**config.mk**
```make
export PLATFORM = asap7
export DESIGN_NAME = serial_adder
export DESIGN_NICKNAME = d
export VERILOG_FILES = /design/src/rtl/serial_adder.sv
export SDC_FILE = /design/constraint.sdc
export NUM_CORES = 1
export LEC_CHECK = 0
export BUFFER_PORTS_ARGS = -buffer_cell BUFx2_ASAP7_75t_R
export CAP_MARGIN = 0
export CORE_ASPECT_RATIO = 1.5
export CORE_MARGIN = 1
export CORE_UTILIZATION = 40
export CORNER = TC
export DETAILED_ROUTE_END_ITERATION = 12
export PLACE_DENSITY = 0.7
export SYNTH_ARGS = -nofsm -noshare
export SYNTH_HDL_FRONTEND = slang
export SYNTH_SLANG_ARGS = --single-unit
```
**constraint.sdc**
```tcl
# times in ps, capacitances in fF
create_clock -name clk -period 479 [get_ports clk]
set_input_delay 23.95 -clock clk [delete_from_list [all_inputs] [get_ports clk]]
set_output_delay 23.95 -clock clk [all_outputs]
set_load 1 [all_outputs]
```
**src/rtl/serial_adder.sv**
```systemverilog
// Digit-serial add/subtract unit: DIGIT bits per clock, LSB first, through a registered carry.
// Operands are accepted on start in IDLE or DONE; done pulses for one cycle with result and flags.
module serial_adder #(
  parameter int WIDTH = 8,
  parameter int DIGIT = 1
) (
  input  logic             clk,
  input  logic             reset,
  input  logic             start,
  input  logic [WIDTH-1:0] a,
  input  logic [WIDTH-1:0] b,
  input  logic             carry_in,
  input  logic             sub,
  output logic             busy,
  output logic             done,
  output logic [WIDTH-1:0] result,
  output logic             carry_out,
  output logic             overflow,
  output logic             zero
);

  localparam int N  = WIDTH / DIGIT;
  localparam int KW = (N > 1) ? $clog2(N) : 1;
  localparam logic [KW-1:0] K_LAST = KW'(N - 1);

  typedef enum logic [1:0] {IDLE, RUN, DONE} state_t;

  state_t           state_q, state_d;
  logic [WIDTH-1:0] opa_q, opa_d;
  logic [WIDTH-1:0] opb_q, opb_d;
  logic [WIDTH-1:0] sh_q, sh_d;
  logic [WIDTH-1:0] result_q, result_d;
  logic [KW-1:0]    k_q, k_d;
  logic             carry_q, carry_d;
  logic             carry_out_q, carry_out_d;
  logic             overflow_q, overflow_d;
  logic             zero_q, zero_d;

  logic             accept;
  logic             last;
  logic [DIGIT:0]   dsum;
  logic [WIDTH-1:0] sh_shift;
  logic             c_into_msb;

  assign accept = start && ((state_q == IDLE) || (state_q == DONE));
  assign last   = (state_q == RUN) && (k_q == K_LAST);

  // State register
  always_ff @(posedge clk) begin
    if (reset) state_q <= IDLE;
    else       state_q <= state_d;
  end

  // Next-state logic
  always_comb begin
    state_d = state_q;
    case (state_q)
      IDLE:    if (start) state_d = RUN;
      RUN:     if (last)  state_d = DONE;
      DONE:    state_d = start ? RUN : IDLE;
      default: state_d = IDLE;
    endcase
  end

  // Output decode
  always_comb begin
    busy = (state_q == RUN);
    done = (state_q == DONE);
  end

  // One digit of ripple add; the sum digit enters the result shift register at the MSB end
  assign dsum     = {1'b0, opa_q[DIGIT-1:0]} + {1'b0, opb_q[DIGIT-1:0]}
                  + {{DIGIT{1'b0}}, carry_q};
  assign sh_shift = (sh_q >> DIGIT) | (WIDTH'(dsum[DIGIT-1:0]) << (WIDTH - DIGIT));
  // Carry into the top bit recovered from its sum bit and operand bits
  assign c_into_msb = dsum[DIGIT-1] ^ opa_q[DIGIT-1] ^ opb_q[DIGIT-1];

  always_comb begin
    opa_d       = opa_q;
    opb_d       = opb_q;
    sh_d        = sh_q;
    k_d         = k_q;
    carry_d     = carry_q;
    result_d    = result_q;
    carry_out_d = carry_out_q;
    overflow_d  = overflow_q;
    zero_d      = zero_q;
    if (accept) begin
      opa_d   = a;
      opb_d   = sub ? ~b : b;
      carry_d = sub ? ~carry_in : carry_in;
      k_d     = '0;
    end else if (state_q == RUN) begin
      opa_d   = opa_q >> DIGIT;
      opb_d   = opb_q >> DIGIT;
      carry_d = dsum[DIGIT];
      sh_d    = sh_shift;
      k_d     = k_q + KW'(1);
      if (last) begin
        result_d    = sh_shift;
        carry_out_d = dsum[DIGIT];
        overflow_d  = c_into_msb ^ dsum[DIGIT];
        zero_d      = (sh_shift == '0);
      end
    end
  end

  // Working operands need no reset; they are always loaded before use
  always_ff @(posedge clk) begin
    opa_q   <= opa_d;
    opb_q   <= opb_d;
    sh_q    <= sh_d;
    k_q     <= k_d;
    carry_q <= carry_d;
  end

  always_ff @(posedge clk) begin
    if (reset) begin
      result_q    <= '0;
      carry_out_q <= 1'b0;
      overflow_q  <= 1'b0;
      zero_q      <= 1'b0;
    end else begin
      result_q    <= result_d;
      carry_out_q <= carry_out_d;
      overflow_q  <= overflow_d;
      zero_q      <= zero_d;
    end
  end

  assign result    = result_q;
  assign carry_out = carry_out_q;
  assign overflow  = overflow_q;
  assign zero      = zero_q;

endmodule

```
Word level (Yosys, flattened, before mapping)
Cells that the tools add are included.
- mux-type cells: 12
- equal/unequal tests: 5
- reductions and logical operators: 9
- bitwise gates (word level): 7
- add/subtract/negate cells: 3
- operators by type and width (kind ; number):
    $mux W8 ; 5
    $logic_not A8 Y1 ; 1
    $not A8 Y8 ; 1
    $or A7 B8 Y8 ; 1
    $pmux W2 S3 ; 1
    $mux W1 ; 4
    $mux W2 ; 2
    $reduce_and A2 Y1 ; 2
    $add A3 B1 Y3 const B ; 1
    $eq A3 B3 Y1 const B ; 1
    $reduce_and A3 Y1 ; 1
    $xor A1 B1 Y1 ; 3
    $add A1 B1 Y2 ; 1
    $add A2 B1 Y2 ; 1
    $eq A2 B1 Y1 const B ; 1
    $eq A2 B2 Y1 const B ; 1
    $logic_and A1 B1 Y1 ; 2
    $logic_not A2 Y1 ; 1
    $ne A2 B1 Y1 const B ; 1
    $ne A2 B2 Y1 const B ; 1
    $not A1 Y1 ; 2
    $reduce_bool A2 Y1 ; 1
    $logic_or A1 B1 Y1 ; 1
- output and inout bits: 13
- input port bits: 21
- register bits: 41

Longest topological paths before layout
Gate-level depths: netlist (run 1).
- depth after elaboration: 5
- depth in mapped cells: 5

Worst setup path before layout (run 1)
Ideal clock, no wire load.
- path kind: reg2reg
- from: register carry_q
- to: register zero_q, in the netlist zero
- data required time: 459.3 ps
- path slack: 243.3 ps
- cell stages (with the launch flop): 6
- period minus slack after synthesis: 235.7 ps
- data arrival time: 216.0 ps
- setup time: 19.7 ps
- buffers on the path: 0
- path through: DFFHQNx1 > INVx1 > FAx1 > AND4x1 > AND5x1 > AO21x1
- cells in the longest elaborated chain, start to end: 3
- RTL lines (item ; line ; text):
    start: declaration ; 34 ; logic carry_q, carry_d;
    start signal: assignment ; 114 ; carry_q <= carry_d;
    $add A2 B1 Y2 ; 73 ; + {{DIGIT{1'b0}}, carry_q};
    $or A7 B8 Y8 ; 74 ; assign sh_shift = (sh_q >> DIGIT) | (WIDTH'(dsum[DIGIT-1:0]) << (WIDTH - DIGIT));
    $logic_not A8 Y1 ; 103 ; zero_d = (sh_shift == '0);
    end signal: assignment ; 127 ; zero_q <= zero_d;
    end: declaration ; 37 ; logic zero_q, zero_d;
No other way between the ends.
A chain may end at the register's enable or synchronous reset.

Worst setup path after layout (run 1)
- from: register state_q[0]
- to: output port busy
- cells in the longest elaborated chain, start to end: 1
- RTL lines (item ; line ; text):
    start: declaration ; 28 ; state_t state_q, state_d;
    start signal: assignment ; 51 ; else state_q <= state_d;
    $eq A2 B1 Y1 ; 67 ; busy = (state_q == RUN);
    end: declaration ; 14 ; output logic busy,
No other way between the ends.

==> run summary, run 1 <==
Summed over all nets, wire length on M4 after detailed routing comes to 27 µm. In this design, the stage delay of the slowest critical-path cell is 102 ps. Post-synthesis sequential element count: 40. The share of the synthesized area in the top cell type was 0.3813; the share of the cycle needed by the critical path after routing was 0.7065.

The overall die height was 12.71 µm. The H-tree was split into 2 levels. The CTS clock-pin slew for the worst setup and hold paths is 39 ps. Summing all non-filler instances in the final layout gives an area of 35.68 µm². The run gives 5 as the number of clock buffers inserted by TritonCTS. The slew of the pin with the lowest slew margin was 216.7 ps.

STA puts the critical path data arrival time at 314 ps. The commonest cells after synthesis are DFFHQNx1 (40), INVx1 (36), AND3x1 (17), OR3x1 (17), AO31x2 (16). The area growth from synthesis to layout is 16.63%.

The run gives 201 µm as the wire length the detailed router placed on M2. The tools report the endpoint kind of the worst setup timing path as an output pin. The routed length on M3 is 231 µm, and the required arrival time at the worst endpoint is 455 ps. The clock power share is 0.274. The clock network latency to the later pin of the worst-skew pair came out at 55 ps. The total congestion overflow after global routing came out at 0. The critical setup path kind is flop to output pin. The tools report the number of rows in the core area as 39. The run gives 1 as the number of warning messages in the yosys log. The worst setup path is launched from a flop.

The most used flip-flop cell after synthesis is DFFHQNx1. The proportion of synthesized flip-flops having asynchronous set or reset works out to 0. The library cell occupying the most area in the post-synthesis netlist was DFFHQNx1. The tools report the proportion of power drawn by combinational gates as 0.232. The flow ran to the end, and the final reports show no timing, DRC or antenna violations. For this design the ratio of total power to cell area is 7689 nW/µm².

Detailed placement finished with a half-perimeter wire length of 344.8 µm. The count of cells along the worst hold path works out to 2. Hold timing on the final database bottoms out at a slack of 0.5872 ps. The overall track demand over capacity in global routing was 0.05241; the net switching share of the total power was 0.2757. The final layout contains 272 nets. The worst-case IR drop observed on VDD is 0.001854 V. The tools report the share of synthesized area occupied by flip-flops and latches as 0.3813. Leakage power of the design: 0.02715 µW. Across the run, the number of max-cap violations was 0.

The via density per instance is 5.717. The run gives 0 as the remaining design rule violation count. Number of global-route vias before repair: 1,813.

Among all cell types in the netlist, the one instantiated most often is DFFHQNx1. The routed design has 475 µm of wire. After the first detailed-routing iteration, the DRC count stood at 41.

In this run the power spent charging and discharging nets is 75.62 µW. Counting every sink on the clock net gives 40. For the total negative slack, the log shows 0 ps. The cell count after synthesis came out at 218. The sequential group share of total power was 0.495.

Launching point of the worst reg2reg path: state_q[1]. By area the synthesized netlist is led by DFFHQNx1 (38%), AO31x2 (12%), INVx1 (5.1%), AND3x1 (4.9%), OR3x1 (4.9%). Counting the fill cells in the layout gives 380. The critical path goes through INVx1 -> NAND2x2 -> INVx1 -> BUFx2.

The smallest clock period supported by the final layout is computed as 338.4 ps. The count of buffers added on input and output ports is 33. Synthesis produced a netlist with a net count of 240.

The netlist uses 28 different library cells. The synthesized area divided by synthesized cell count was 0.1403 µm²; the maximum number of pins on one net before global-route repair was 32. In this run the worst path has a maximum fanout of 30. The synthesized netlist occupies a cell area of 30.59 µm². The worst hold path belongs to the class primary input to flop. Between clock sinks in the finished design, the worst skew comes to 5.197 ps. The run gives 0.4107 as the effective utilization at floorplan. The routed layout has 1,881 vias.

The run gives 0 as the antenna cell count. Setup repair after global routing left no endpoint under its margin. The tools report the upper clock frequency limit as 2.955 GHz. Counting cells, the worst reg-to-reg path comes to 4.

The path with the worst hold slack has its endpoint at opb_q[7]. The run gives 34.02 µm² as the post-place instance area. The logs give 0.3229 for the headroom to the max-slew limit and 34 for the boundary pin count. The first global-routing pass estimated 810 µm of wire. The run gives 2 as the number of buffers on the longest clock path.

The cell at the root of the clock tree was BUFx2. The die is 9.140 µm wide. After detailed routing, the average wire length per cell comes to 1.444 µm. The source of the worst hold timing path is start. Across all register-to-register paths, the minimum setup slack is 163 ps. The worst-path cell with the longest stage delay was INVx1.

Internal power comes to 198.7 µW. The most numerous cell type found on the critical path is INVx1. TritonCTS built the clock tree. The final count of hold timing violations came out at 0. The area of the core was 74.49 µm². Final-report max-slew violation count: 0. The endpoint identified for the worst register-to-register timing path is result[3]. The floorplan die area was 116.2 µm². The first detailed-routing pass took 2 iterations. The share of cells above drive strength 1 is 0.3745, and the number of nets with antenna violations after routing is 0. The placer congestion estimate is 0.5217, and the final count of negative-setup-slack endpoints is 0.
## per-stage QoR
step	setup WS, ps	cells	util	power [µW]
floorplan	243.3	218	-	195.4
global placement	175.4	313	0.4566	202.3
detailed placement	172.2	313	0.4566	203.0
CTS	139.1	329	0.4790	275.4
global route	125.7	329	0.4790	281.9
finish	140.6	329	0.4790	274.3
## layer usage
layer,up-vias,track usage,part of all wire
M3,77,0.1006,0.49
M7,-,0,0
M1,806,-,-
M6,0,0,0
M5,0,0.02043,0.029
M4,18,0.01719,0.057
M2,980,0.1188,0.42
## layout by cell type, fill, tap and decap left out, types with 2 or more instances in the layout
cell type,count
AND2x2,10
AND3x1,17
AND4x1,5
AO21x1,15
AO31x2,16
AO32x1,2
AOI211x1,3
AOI21x1,8
AOI221x1,7
BUFx2,46
BUFx3,2
DFFHQNx1,40
INVx1,36
NAND2x2,2
NOR2x1,2
OA21x2,2
OR3x1,17
XOR2x2,9
## flip-flops by register name (all words and copies together) (netlist names)
| signal | count |
|---|---|
| opa_q | 8 |
| opb_q | 8 |
| result | 8 |
| sh_q | 7 |
| k_q | 3 |
| state_q | 2 |
| carry_out | 1 |
| carry_q | 1 |
| overflow | 1 |
| zero | 1 |
## worst max path at each step
stage               start         to  slack (ps)  cells after the start
5_1_grt        state_q[0]       busy         126                      4
2_1_floorplan     carry_q       zero         243                      5
3_5_place_dp   state_q[1]  result[5]         172                      4
4_1_cts        state_q[0]       busy         139                      4
3_3_place_gp   state_q[1]  result[6]         175                      4
6_report       state_q[0]       busy         141                      4
## cell type report
type | instances | area [µm²] | share of cell area
Inverter | 36 | 1.575 | 0.04414
Timing Repair Buffer | 43 | 3.164 | 0.08868
Sequential cell | 40 | 11.66 | 0.3269
Clock inverter | 1 | 0.07290 | 0.002043
Tap cell | 78 | 2.274 | 0.06375
Clock buffer | 7 | 1.006 | 0.02820
Multi-Input combinational cell | 124 | 15.92 | 0.4463
## critical path: cells and delay by family, from the launching register on
family	cells	cell delay (ps)
buffers and inverters	3	143
DFF	1	60
and+or+nand+nor	1	54
## what timing repair did
action                                 CTS  global route
setup buffers                            0             0
hold buffers                             8             0
resized for setup                        0             0
endpoints found under the hold margin   17             0
## cell families (layout without fill, tap and decap cells)
kind of cell,after synthesis,count (layout),synth area share
xor gates and xnor gates,10,10,0.05243
AOI/OAI and AO/OA,56,56,0.2884
adders and majority gates,1,1,0.006673
buffers and inverters,54,87,0.09819
DFF,40,40,0.3813
and+or+nand+nor,57,57,0.1730
## power groups by stage
stage	sequential (µW)	combinational [µW]	clock, µW
after floorplan	139	56.4	0
after global placement	140	62.1	0
after detailed placement	140	62.6	0
after CTS	136	63.9	75.6
after global routing	137	66.7	78.4
final	136	63.5	75.0
Power figures use the tool's default switching activity.
==> run 2, diff against run 1 <==
--- a/config.mk
+++ b/config.mk
@@ -5,6 +5,7 @@
 export SDC_FILE = /design/constraint.sdc
 export NUM_CORES = 1
 export LEC_CHECK = 0
+export ABC_AREA = 1
 export BUFFER_PORTS_ARGS = -buffer_cell BUFx2_ASAP7_75t_R
 export CAP_MARGIN = 0
 export CORE_ASPECT_RATIO = 1.5
==> constraint.sdc (replaced) <==
# times in ps, capacitances in fF
create_clock -name clk -period 340 [get_ports clk]
set_input_delay 17 -clock clk [delete_from_list [all_inputs] [get_ports clk]]
set_output_delay 17 -clock clk [all_outputs]
set_load 1 [all_outputs]
==> run summary, run 2 <==
Detailed routing inserted a total of 1,793 vias. The effective utilization at floorplan is 0.4091. Summed over all failing endpoints, the final setup total negative slack is 0 ps. Number of DRC markers in iteration 0: 26. Path depth of the worst reg2reg path: 4.

The worst setup path is captured at a flop. After synthesis the netlist holds a flip-flop and latch count of 40. For the pin with the worst max-slew slack, the measured transition is 97.66 ps. The tools report the number of warning messages in the yosys log as 1. The clock reaches the later pin of the worst-skew pair after 54 ps. By area, the combinational part of the netlist is dominated by compound AO/OA/AOI/OAI gates. After detailed routing, the total wire length is 430 µm. Across the routed clock network, the largest skew measured is 5.836 ps. The clock passes through at most 2 buffers.

The net switching share of the total power was 0.3295. The library cell occupying the most area in the post-synthesis netlist was DFFHQNx1. The maximum number of pins on one net before global-route repair was 32.

The share of cells above drive strength 1 is 0.3217. The synthesized area divided by synthesized cell count came out at 0.1382 µm². Routability-driven placement finished with a final weighted congestion of 0.4952.

The filler cell count in the final layout is 388, and the share of the cycle needed by the critical path after routing is 0.7846. The library cells used most frequently in the layout, excluding fill and tap cells, are BUFx2 (57), DFFHQNx1 (40), AO21x1 (33). The launching point of the worst reg2reg path is state_q[0]. The number of nets handed over by synthesis was 232. The tools report the number of cells in the finished layout apart from fillers as 334. The critical path goes through AND2x4 -> NOR2x2 -> AO21x1 -> OAI21x1.

The upper clock frequency limit is 3.749 GHz. The completed layout was analyzed and its total power is 354.7 µW. The number of different library cells used by synthesis comes to 28.

Synthesized cell area: 29.01 µm². In the synthesized netlist the dominant register cell turns out to be DFFHQNx1. Largest delay contributor family on the critical path: simple AND/OR/NAND/NOR gates. The total area inside the core boundary comes to 70.92 µm².

For the wire length of the first global-routing pass, the log shows 752 µm. The path class of the lowest-slack min-delay path is primary input to flop. After clock tree synthesis, the flow added hold-fix buffers numbering 17.

Summed over all nets, the switching power comes to 116.9 µW. The CTS clock-pin slew for the worst setup and hold paths came out at 38 ps. The logs give 220 µm for the routed length on M3 and 0.02622 µW for the leakage power of the design.

The tools report the number of levels in the clock H-tree as 2. The remaining design rule violation count was 0; the buffering stage count on the worst path with inverters included was 0. For the sequential group share of total power, the log shows 0.559.

Following the worst setup path forward leads to its endpoint at opa_q[6]. VDD sags by at most 0.002266 V. The first detailed-routing pass took 3 iterations.

After detailed routing, the wire length on M2 is 161 µm. The tools report the proportion of power drawn by combinational gates as 0.263. The tools report the count of maximum capacitance violations as 0. The clock power share is 0.178, and the post-synthesis adder-cell area fraction is 0.007035. Summed over all layers, the global routing overflow is 0. Tracing the worst setup path back leads to its startpoint at state_q[0].

After detailed placement, the design holds a cell count of 308. From bottom edge to top edge, the die measures 12.43 µm. Once the clock tree was built, the resizer swapped 0 gates to a different size. Share of synthesized area occupied by flip-flops and latches: 0.4020.

Sorting the synthesized cells by area gives the leading types as DFFHQNx1 (40%), AO21x1 (9.9%), NAND2x1 (9.6%), AOI22x1 (6.0%), XOR2x2 (5.0%). The tree built by TritonCTS fans out to 40 sinks. The complex-gate fraction of the synthesized area is 0.2432, and the total number of cells along the worst setup path is 4. The repair_antennas step left the layout with diodes totalling 0. Floorplan die area: 111.3 µm².

The run finished with clean final reports. For the number of global-route vias before repair, the log shows 1,834. Across all setup checks in the final design, the least slack found is 73.23 ps. The share of the synthesized area in the top cell type is 0.4020, and the number of clock buffers inserted by TritonCTS is 5. The area fraction in and, or, nand and nor cells after synthesis works out to 0.1960. The run gives 0 as the final-report max-slew violation count. Most repeated cell in the gate-level netlist after synthesis: DFFHQNx1. The minimum setup slack after placement came out at 80.47 ps.

The detail route stage leaves a number of antenna-violating nets equal to 0. The critical setup path kind was flop to flop. The headroom to the max-slew limit is 0.6948. The horizontal die dimension came out at 8.953 µm.

In this run the worst path has a maximum fanout of 31. The endpoint of the most critical register-to-register path is opa_q[6]. On the worst path, the slowest cell contributes a delay of 84 ps. The required arrival time at the worst endpoint was 381 ps. Setup repair after global routing left no endpoint under its margin.

The commonest non-fill, non-tap cell in the layout is BUFx2. The post-synthesis xor/xnor area fraction was 0.05528; the routed length on M4 was 32 µm. The run gives 307 ps as the data arrival time of the critical path. The worst-path cell with the longest stage delay was DFFHQNx1.

Sorting the synthesized cells by how often they occur yields DFFHQNx1 (40), AO21x1 (33), NAND2x1 (32). During I/O placement, the number of pins put on the boundary was 34. Port buffering added 33 buffers. At the end of the flow, the number of nets in the layout was 280. After legalization and detailed placement, the total HPWL measured 321.8 µm. TritonCTS built the clock tree. The worst path needs 266.8 ps of the cycle, external delays included. The overall track demand over capacity in global routing is 0.05247. The cell at the root of the clock tree was BUFx2. Dividing total power by cell area gives a power density of 10,400 nW/µm².

Using the TritonRoute via totals, the vias-per-cell ratio works out to 5.368. The logs give 73 ps for the minimum setup slack among reg-to-reg paths and 0 for the final count of negative-setup-slack endpoints. The internal power summed over all cells came out at 237.8 µW. The final count of hold timing violations came out at 0.

The proportion of synthesized flip-flops having asynchronous set or reset was 0. The number of setup buffers added after CTS is 0. The tools report the number of rows in the core area as 38. Synthesis handed over a netlist of 210 instances. The area growth from synthesis to layout is 17.59%. Dividing the detail-routed wire length by the instance count gives 1.287 µm. STA classifies the critical path startpoint as a flop.
-- run 2: cell count changes after synthesis, sizes merged, moves of 14 or more --
cell	before	now
AND3	17	3
AO21	15	33
AO31	16	0
NAND2	2	33
NOR2	2	17
OR3	17	1
-- run 2: cells by family after synthesis --
kind of cell | Yosys count
AOI/OAI and AO/OA | 63
xor gates and xnor gates | 10
adders and majority gates | 1
buffers and inverters | 40
DFF | 40
and+or+nand+nor | 56
-- run 2: worst reg2reg max path, stage by stage, from the launching register on --
cell and delay (ps):
DFFHQNx1 84, AND2x4 54, NOR2x2 66, AO21x1 38
OAI21x1 12
-- run 2: routing by layer --
layer  GRT usage  vias up  part of all wire
M4       0.02195       18             0.074
M7             0        -                 0
M6             0        0                 0
M3        0.1115       66              0.51
M5       0.02082        0             0.037
M2        0.1014      940              0.37
M1             -      769                 -
-- run 2: metrics by stage --
stage / util / cell area (µm²) / hold WS [ps]
6_report: 0.4811 / 34.12 / 4.228
5_1_grt: 0.4811 / 34.12 / 2.243
4_1_cts: 0.4790 / 33.97 / 0.6394
3_5_place_dp: 0.4544 / 32.22 / 44.03
3_3_place_gp: 0.4544 / 32.22 / 43.89
2_1_floorplan: - / 29.01 / 24.76
-- run 2: final cells by class --
| class | instances | area, µm² | share of cell area |
|---|---|---|---|
| Multi-Input combinational cell | 130 | 14.55 | 0.4265 |
| Sequential cell | 40 | 11.66 | 0.3419 |
| Timing Repair Buffer | 53 | 3.878 | 0.1137 |
| Tap cell | 76 | 2.216 | 0.06496 |
| Inverter | 28 | 1.298 | 0.03803 |
| Clock buffer | 5 | 0.3645 | 0.01068 |
| Clock inverter | 2 | 0.1458 | 0.004274 |
-- run 2: worst min path at each step --
stage	depth (start not counted)	slack, ps	start	endpoint
final	4	4	b[6]	opb_q[6]
after CTS	4	0.6	b[2]	opb_q[2]
after global placement	3	44	a[6]	opa_q[6]
after global routing	4	2	b[6]	opb_q[6]
after floorplan	2	25	a[6]	opa_q[6]
after detailed placement	3	44	a[6]	opa_q[6]
-- run 2: power groups by stage --
stage	registers [µW]	clock network, µW	logic [µW]
after floorplan	203	0	85.5
after global placement	204	0	89.5
after detailed placement	205	0	90.0
after CTS	198	65.1	93.6
after global routing	200	68.1	98.6
final	198	63.2	93.3
==> run 3, diff against run 2 <==
--- a/config.mk
+++ b/config.mk
@@ -5,7 +5,7 @@
 export SDC_FILE = /design/constraint.sdc
 export NUM_CORES = 1
 export LEC_CHECK = 0
-export ABC_AREA = 1
+export ABC_AREA = 0
 export BUFFER_PORTS_ARGS = -buffer_cell BUFx2_ASAP7_75t_R
 export CAP_MARGIN = 0
 export CORE_ASPECT_RATIO = 1.5
==> constraint.sdc (replaced) <==
# times in ps, capacitances in fF
create_clock -name clk -period 250 [get_ports clk]
set_input_delay 12.5 -clock clk [delete_from_list [all_inputs] [get_ports clk]]
set_output_delay 12.5 -clock clk [all_outputs]
set_load 1 [all_outputs]
==> run summary, run 3 (synthesis results as in run 1) <==
M3 is the most crowded layer. In this run the worst hold path is classified as primary input to flop. The clock reaches the later pin of the worst-skew pair after 54 ps.

The wire length of the first global-routing pass is 897 µm, and the share of cells above drive strength 1 is 0.4542. The run gives 0.4107 as the effective utilization at floorplan. The number of antenna diodes in the final layout is 0. The boundary pin count was 34; the via density per instance was 5.638. Walking the worst path, the cells encountered are INVx2 -> FAx1 -> AND4x1 -> AND5x1 -> AO21x1. The critical setup path kind was flop to flop. After detailed routing, the number of remaining DRC violations is 0. The count of nets left with antenna violations once routing finished came out at 0. Row generation in the floorplan step produced 39 rows. The net switching share of the total power was 0.2894; the minimum period implied by the final worst setup slack was 243.1 ps. The slowest stage of the critical path is the DFFHQNx1 cell. M3 capacity usage during global routing: 0.1240. The die is 12.71 µm tall.

The logs give 358.7 µW for the internal power summed over all cells and 0.207 for the clock power share. The core occupancy in the finished layout is 0.5113. Proportion of power drawn by combinational gates: 0.280.

The commonest non-fill, non-tap cell in the layout was BUFx2. The estimated wirelength of the detail-placed design was 381.2 µm. The tools report the area of the core as 74.49 µm². At the end of routability-driven placement, the weighted congestion stood at 0.5415. TritonCTS built the clock tree. Endpoint kind of the worst setup timing path: a flop.

CTS saw 40 sinks. Following the worst setup path forward leads to its endpoint at zero. The leakage power of the design was 0.03044 µW. Number of clock buffers inserted by TritonCTS: 5. The filler cell count in the final layout was 370.

The CTS clock-pin slew for the worst setup and hold paths came out at 38 ps. The tools report the number of global-route vias before repair as 1,993. Dividing the detail-routed wire length by the instance count gives 1.486 µm. The total overflow left after global routing is 0. The design draws 504.8 µW. At the pin with the least slew margin, the transition time is 100.7 ps. The tool flagged a number of max-cap violations equal to 0. Measured along the x axis, the die boundary spans 9.140 µm. The die covers 116.2 µm².

Required arrival time at the worst endpoint: 294 ps. The total power density per cell area is 13,250 nW/µm², and the largest incremental delay on the critical path is 64 ps. The path depth of the worst reg2reg path was 5; the final count of negative-setup-slack endpoints was 0. The final clock skew came out at 5.732 ps. The cell at the root of the clock tree is BUFx2.

Maximum number of pins on one net before global-route repair: 31. Derived from the worst setup path, the maximum achievable clock frequency is 4.113 GHz. The tools report the sequential group share of total power as 0.513. The maximum fanout along the worst path is 3, and the routing usage on M4 is 0.02304. The run gives 0 as the final-report max-slew violation count.

Once placement finished, the instance area stood at 35.12 µm². The worst setup path startpoint is carry_q. The largest delay contributor family on the critical path was simple AND/OR/NAND/NOR gates.

The sort of element at the start of the critical path is a flop. The share of the cycle needed by the critical path after routing was 0.9725. For this block, the routed nets add up to 538 µm of wire. Buffers placed on the I/O ports in this run total 33. The clock passes through at most 2 buffers. The overall track demand over capacity in global routing is 0.05831. The routed layout has 2,041 vias. The M2 demand-to-capacity share in global routing came out at 0.1177.

Data arrival time of the critical path: 287 ps. The total number of cells along the worst setup path is 5, and the minimum setup slack among reg-to-reg paths is 7 ps. The first routing iteration left 73 violations. The number of levels in the clock H-tree is 2. The count of TritonRoute iterations in the first routing pass came out at 3.

The final count of hold timing violations is 0. Relative to the synthesized area, the layout overhead comes to 24.50%. In the layout the commonest cells are BUFx2 (61), DFFHQNx1 (39), INVx1 (35). The flow ran to the end, and the final reports show no timing, DRC or antenna violations. Across all hold checks on the routed design, the worst slack comes to 2.620 ps. The startpoint identified for the worst register-to-register timing path is carry_q. The number of nets in the layout was 305. For this design the total switching power over the nets is 146.1 µW. The endpoint identified for the worst register-to-register timing path is zero. The headroom to the max-slew limit came out at 0.6854. For the total negative slack, the log shows 0 ps.

The buffering stage count on the worst path with inverters included was 1; the area of all placed cells without fillers was 38.08 µm². The maximum resistive drop on vdd came out at 0.003736 V.
## run 3: worst min path at each step
stage | cells past startpoint | from | endpoint | slack [ps]
global route | 4 | b[3] | opb_q[3] | 0.06
CTS | 3 | reset | result[0] | 2
floorplan | 2 | reset | state_q[0] | 23
global placement | 3 | a[3] | opa_q[3] | 45
detailed placement | 3 | a[3] | opa_q[3] | 46
finish | 3 | reset | overflow | 3
## run 3: worst min-delay path, stage by stage
cell,delay (ps)
BUFx2,13
BUFx2,31
AOI211x1,15
## run 3: power groups by stage
stage	Combinational (µW)	Sequential [µW]	Clock (µW)
floorplan	108	266	0
global placement	126	268	0
detailed placement	128	268	0
CTS	135	259	105
global route	148	260	112
finish	141	259	105
## run 3: area by class of cell
type                       count  area (µm²)  area share
tap                           78       2.274     0.05972
clock inverter                 1     0.07290    0.001914
inverter                      36       1.589     0.04173
sequential                    40       11.68      0.3067
clock buffer                   7      0.6415     0.01685
multi-input combinational    124       15.92      0.4181
timing repair buffer          76       5.905      0.1551
## run 3: metrics by stage
stage	std cells	worst slack [ps]
floorplan	218	14.33
CTS	355	0.8172
detailed placement	325	3.330
finish	362	6.873
global placement	325	11.21
global route	362	-3.329
## run 3: what timing repair did
item	in CTS	in global routing
pin swaps	0	2
hold buffers	21	1
setup endpoints to repair	1	2
setup buffers	1	6
gates cloned	0	0
gates resized for setup	1	1
hold endpoints to repair	18	1
## run 3: routing by layer
layer | vias up | wire length, µm | part of all wire
M4 | 16 | 39 | 0.072
M7 | - | 0 | 0
M3 | 90 | 279 | 0.52
M2 | 1063 | 204 | 0.38
M1 | 872 | - | -
M5 | 0 | 13 | 0.024
M6 | 0 | 0 | 0
